File: config.mk
export PLATFORM = asap7
export DESIGN_NAME = imem_load_ctrl
export DESIGN_NICKNAME = d
export VERILOG_FILES = /design/src/rtl/imem_load_ctrl.sv
export SDC_FILE = /design/constraint.sdc
export NUM_CORES = 1
export LEC_CHECK = 0
export ABC_AREA = 1
export ABC_CLOCK_PERIOD_IN_PS = 610
export BUFFER_PORTS_ARGS = -buffer_cell BUFx2_ASAP7_75t_R
export CORE_MARGIN = 0.75
export CORE_UTILIZATION = 45
export CORNER = TC
export CTS_BUF_LIST = BUFx4_ASAP7_75t_R
export DETAILED_ROUTE_END_ITERATION = 10
export GPL_ROUTABILITY_DRIVEN = 0
export PLACE_DENSITY = 0.95
export SLEW_MARGIN = 20
export SYNTH_ARGS = -nofsm -noshare
export SYNTH_HDL_FRONTEND = slang
export SYNTH_SLANG_ARGS = --single-unit
File: constraint.sdc
# times in ps, capacitances in fF
create_clock -name clk -period 610 [get_ports clk]
set_clock_uncertainty 5 [all_clocks]
set_input_delay 122 -clock clk [delete_from_list [all_inputs] [get_ports clk]]
set_output_delay 122 -clock clk [all_outputs]
set_load 10 [all_outputs]
File: src/rtl/imem_load_ctrl.sv
// -----------------------------------------------------------------------------
// imem_load_ctrl
//   Boot and patch controller for an instruction memory. While the core is
//   held (LOAD), an external loader streams words into IMEM. Once the core
//   runs, a loader request freezes the pipeline for one cycle, streams the
//   patch (PATCH), then releases the core with a one-cycle flush (RESUME).
//
// Ports
//   clk, rst                    clock, asynchronous active-high reset
//   i_ld_valid/addr/data/last   loader word offer (byte address)
//   o_ld_ready                  loader word accepted this cycle
//   i_fetch_pc, i_pipe_stall    fetch PC (read address) and hazard stall
//   o_fetch_en                  fetch-stage PC enable
//   o_core_hold                 holds the core pipeline idle
//   o_flush                     one-cycle flush pulse after a patch
//   o_mem_addr/wr_en/wr_data    instruction memory port
//   o_word_count                accepted words since reset (saturating)
//   o_err                       sticky bad-address flag
// -----------------------------------------------------------------------------
module imem_load_ctrl #(
    parameter int IMEM_DEPTH = 1024
) (
    input  logic        clk,
    input  logic        rst,
    input  logic        i_ld_valid,
    input  logic [31:0] i_ld_addr,
    input  logic [31:0] i_ld_data,
    input  logic        i_ld_last,
    output logic        o_ld_ready,
    input  logic [31:0] i_fetch_pc,
    input  logic        i_pipe_stall,
    output logic        o_fetch_en,
    output logic        o_core_hold,
    output logic        o_flush,
    output logic [31:0] o_mem_addr,
    output logic        o_mem_wr_en,
    output logic [31:0] o_mem_wr_data,
    output logic [15:0] o_word_count,
    output logic        o_err
);

    // Byte-address limit, widened so large depths cannot overflow 32 bits.
    localparam logic [33:0] ADDR_LIMIT = 34'(IMEM_DEPTH) << 2;

    typedef enum logic [2:0] {
        LOAD   = 3'd0,
        START  = 3'd1,
        RUN    = 3'd2,
        FREEZE = 3'd3,
        PATCH  = 3'd4,
        RESUME = 3'd5
    } state_t;

    state_t state, state_next;

    logic accept;
    logic addr_ok;
    logic do_write;

    function automatic logic [15:0] sat_inc(input logic [15:0] v);
        return (v == 16'hFFFF) ? v : v + 16'd1;
    endfunction

    assign o_ld_ready = (state == LOAD) || (state == PATCH);
    assign accept     = i_ld_valid && o_ld_ready;
    assign addr_ok    = (i_ld_addr[1:0] == 2'b00) && ({2'b00, i_ld_addr} < ADDR_LIMIT);
    // The reset term keeps the write strobe low while rst is high even though
    // the state already reads LOAD and the loader may still be offering.
    assign do_write   = accept && addr_ok && !rst;

    assign o_mem_wr_en   = do_write;
    assign o_mem_addr    = do_write ? i_ld_addr : i_fetch_pc;
    assign o_mem_wr_data = i_ld_data;

    always_ff @(posedge clk or posedge rst) begin
        if (rst) begin
            state        <= LOAD;
            o_word_count <= 16'd0;
            o_err        <= 1'b0;
        end else begin
            state <= state_next;
            if (accept) begin
                o_word_count <= sat_inc(o_word_count);
                if (!addr_ok) begin
                    o_err <= 1'b1;
                end
            end
        end
    end

    always_comb begin
        state_next  = state;
        o_core_hold = 1'b1;
        o_fetch_en  = 1'b0;
        o_flush     = 1'b0;
        case (state)
            LOAD: begin
                if (accept && i_ld_last) state_next = START;
            end
            START: begin
                state_next = RUN;
            end
            RUN: begin
                o_core_hold = 1'b0;
                o_fetch_en  = !i_pipe_stall;
                // A loader request wins over any stall.
                if (i_ld_valid) state_next = FREEZE;
            end
            FREEZE: begin
                state_next = PATCH;
            end
            PATCH: begin
                if (accept && i_ld_last) state_next = RESUME;
            end
            RESUME: begin
                o_core_hold = 1'b0;
                o_flush     = 1'b1;
                state_next  = RUN;
            end
            default: begin
                state_next = LOAD;
            end
        endcase
    end

endmodule

==> impl_metrics.env <==
export IMPL_grt_use_total=0.0875
export IMPL_hold_class="register to register"
export IMPL_crit_required_ps=483
export IMPL_cts_buffers_inserted=3
export IMPL_drv_slew=0
export IMPL_setup_tns_ps=0
export IMPL_syn_avg_cell_area_um2=0.114
export IMPL_seq_power_share=0.267
export IMPL_antenna_cells=0
export IMPL_p_switching_mw=0.122
export IMPL_r2r_end="o_word_count[14]$_DFFE_PP0P_"
export IMPL_end_kind="primary output"
export IMPL_grt_use_m3=0.168
export IMPL_cts_root_buffer="BUFx4"
export IMPL_syn_inst=242
export IMPL_seq_area_um2=7.58
export IMPL_worst_ep_arrival_time_ps=375
export IMPL_gr_usage_m2=0.183
export IMPL_routed_via_density=5.78
export IMPL_p_per_area_nw_per_um2=6030
export IMPL_post_route_period_util=0.822
export IMPL_hold_path_depth=1
export IMPL_wl_m2_um=204
export IMPL_grt_max_degree=34
export IMPL_r2r_start="o_word_count[5]$_DFFE_PP0P_"
export IMPL_path_clk_slew_ps=23
export IMPL_dieHeight_um=9.32
export IMPL_dieArea_um2=86.8
export IMPL_clock_sinks=20
export IMPL_cts_hold_buf=0
export IMPL_max_slew_margin=0.692
export IMPL_multiInputGateArea_um2=15.4
export IMPL_grt_util_m4=0.0338
export IMPL_fin_crit_ps=502
export IMPL_post_cts_setup_buffers=0
export IMPL_io_buffer_count=122
export IMPL_p_sw_frac=0.550
export IMPL_drtPass1Iterations=2
export IMPL_tritoncts="built"
export IMPL_vias=2370
export IMPL_intPower_mw=0.0999
export IMPL_area_growth_pct=34.0
export IMPL_yosysWarnings=1
export IMPL_globalRoute_totalOverflow=0
export IMPL_synth_cell_types=25
export IMPL_worstSetupPathType="register to primary output"
export IMPL_drc=0
export IMPL_hold_end="o_word_count[9]$_DFFE_PP0P_"
export IMPL_place_hpwl_um=540
export IMPL_cts_resized=0
export IMPL_seq_area_frac_synth=0.276
export IMPL_antenna_left=0
export IMPL_rrSetupSlack_ps=308
export IMPL_avgRoutedWirePerCell_um=1.54
export IMPL_hold_viol_final=0
export IMPL_routed_wl_um=630
export IMPL_die_width_um=9.32
export IMPL_clock_latency_ps=52
export IMPL_rsz0062_at_grt="no"
export IMPL_synth_area_um2=27.5
export IMPL_top_usage_layer="M2"
export IMPL_setup_viol=0
export IMPL_drt_iter0_drc=15
export IMPL_r2r_cells=6
export IMPL_start_util=0.468
export IMPL_clk_path_buf_depth=2
export IMPL_drv_cap=0
export IMPL_tightest_slew_ps=98.4
export IMPL_leakagePower_nw=27.5
export IMPL_cts_max_level=1
export IMPL_grt_pass1_vias=2278
export IMPL_ys_seq_elements=20
export IMPL_dr_wl_m4_um=86
export IMPL_worstPathMaxFanout=33
export IMPL_coreArea_um2=58.8
export IMPL_status="finished, final reports clean"
export IMPL_rows=28
export IMPL_hp_start="o_word_count[9]$_DFFE_PP0P_"
export IMPL_grt_pass1_wl_um=999
export IMPL_power_frac_comb=0.635
export IMPL_fin_util=0.627
export IMPL_clkPwrFrac=0.098
export IMPL_m3_length_um=288
export IMPL_finalNetCount=456
export IMPL_irDropWorstVdd_uv=1820
export IMPL_critPathLaunchType="register"
export IMPL_io_pins=187
export IMPL_max_freq_ghz=1.99
export IMPL_fillCellCount=322
export IMPL_drive_above_1_share=0.503
-- flip-flops by register name, indices dropped and copies added, names as in the netlist --
| register | cells |
|---|---|
| o_err | 1 |
| o_word_count | 16 |
| state | 3 |
-- synthesized netlist by cell type, drive strengths merged --
cell type,instances,area share
INV,41,0.069
BUF,36,0.096
AND2,28,0.089
NOR2,27,0.090
OAI21,23,0.098
NAND2,21,0.069
DFFASRHQN,20,0.28
AOI21,12,0.051
XOR2,10,0.058
AND3,8,0.025
AO21,4,0.013
NAND3,4,0.028
NOR3,2,0.016
OR3,2,0.0064
AO22,1,0.0048
AOI211,1,0.0064
OR2,1,0.0032
TIEHI,1,0.0016
-- power groups by stage --
stage                     Clock (mW)  Sequential [mW]  Combinational [mW]
after floorplan                    0           0.0592               0.128
after global placement             0           0.0600               0.140
after detailed placement           0           0.0603               0.141
after CTS                     0.0222           0.0594               0.142
after global routing          0.0235           0.0602               0.146
final                         0.0217           0.0594               0.141
-- worst max-delay path, cell delays in order (launching register included) --
cell and delay [ps]:
DFFASRHQNx1 74, NAND2x1 29, NOR2x1 42, AND2x2 39, NAND2x1 14, BUFx3 48, AND2x2 34, BUFx2 37
-- logic make-up (layout without fill, tap and decap cells) --
| family | after synthesis | after routing | share of synthesized area |
|---|---|---|---|
| flops | 20 | 20 | 0.276 |
| simple gates | 93 | 93 | 0.328 |
| other cells | 1 | 20 | 0.00159 |
| xor+xnor | 10 | 10 | 0.0583 |
| buf+inv | 77 | 170 | 0.165 |
| compound gates | 41 | 41 | 0.172 |
-- layout make-up --
cell class / count / area share
tie: 20 / 0.0237
clock inverter: 1 / 0.00158
multi-input combinational: 144 / 0.417
sequential: 20 / 0.206
inverter: 41 / 0.0514
clock buffer: 3 / 0.00831
timing repair buffer: 125 / 0.248
tap: 56 / 0.0443
-- metal layers --
| layer | vias to the layer above | part of all wire |
|---|---|---|
| M7 | - | 0 |
| M6 | 4 | 0.0079 |
| M5 | 14 | 0.070 |
| M4 | 108 | 0.14 |
| M3 | 196 | 0.46 |
| M2 | 1140 | 0.32 |
| M1 | 908 | - |
-- per-stage QoR --
step | worst slack (ps) | hold slack, ps | instance area [µm²] | power, mW | instances
6_report | 108 | 56.7 | 36.9 | 0.222 | 410
3_5_place_dp | 120 | 57.8 | 36.5 | 0.202 | 406
4_1_cts | 111 | 57.0 | 36.9 | 0.223 | 410
5_1_grt | 96.1 | 59.7 | 36.9 | 0.230 | 410
3_3_place_gp | 125 | 57.0 | 36.5 | 0.200 | 406
2_1_floorplan | 155 | 55.0 | 28.3 | 0.187 | 261
-- worst max path at each step --
stage | start | endpoint | depth (start not counted)
6_report | state[1]$_DFFE_PP0P_ | o_mem_addr[25] | 7
5_1_grt | state[1]$_DFFE_PP0P_ | o_mem_addr[25] | 7
4_1_cts | state[1]$_DFFE_PP0P_ | o_mem_addr[25] | 7
3_5_place_dp | i_ld_valid | o_mem_addr[25] | 8
3_3_place_gp | i_ld_valid | o_mem_addr[28] | 8
2_1_floorplan | rst | o_mem_addr[10] | 5
-- layout by cell type, fill, tap and decap left out --
cell type      n
AO21x1         4
AND3x1         8
NOR3x2         1
NOR2x2         2
BUFx4          3
AOI211x1       1
NAND2x2        1
BUFx3          3
OR3x1          2
TIEHIx1       20
OR2x2          1
NAND2x1       20
NAND3x2        1
NOR2x1        25
NOR3x1         1
OAI21x1       23
AND2x2        28
NAND3x1        3
AO22x1         1
DFFASRHQNx1   20
BUFx2        122
XOR2x2        10
INVx4          1
INVx2          5
INVx1         36
AOI21x1       12
(Power assumes the default switching activity.)
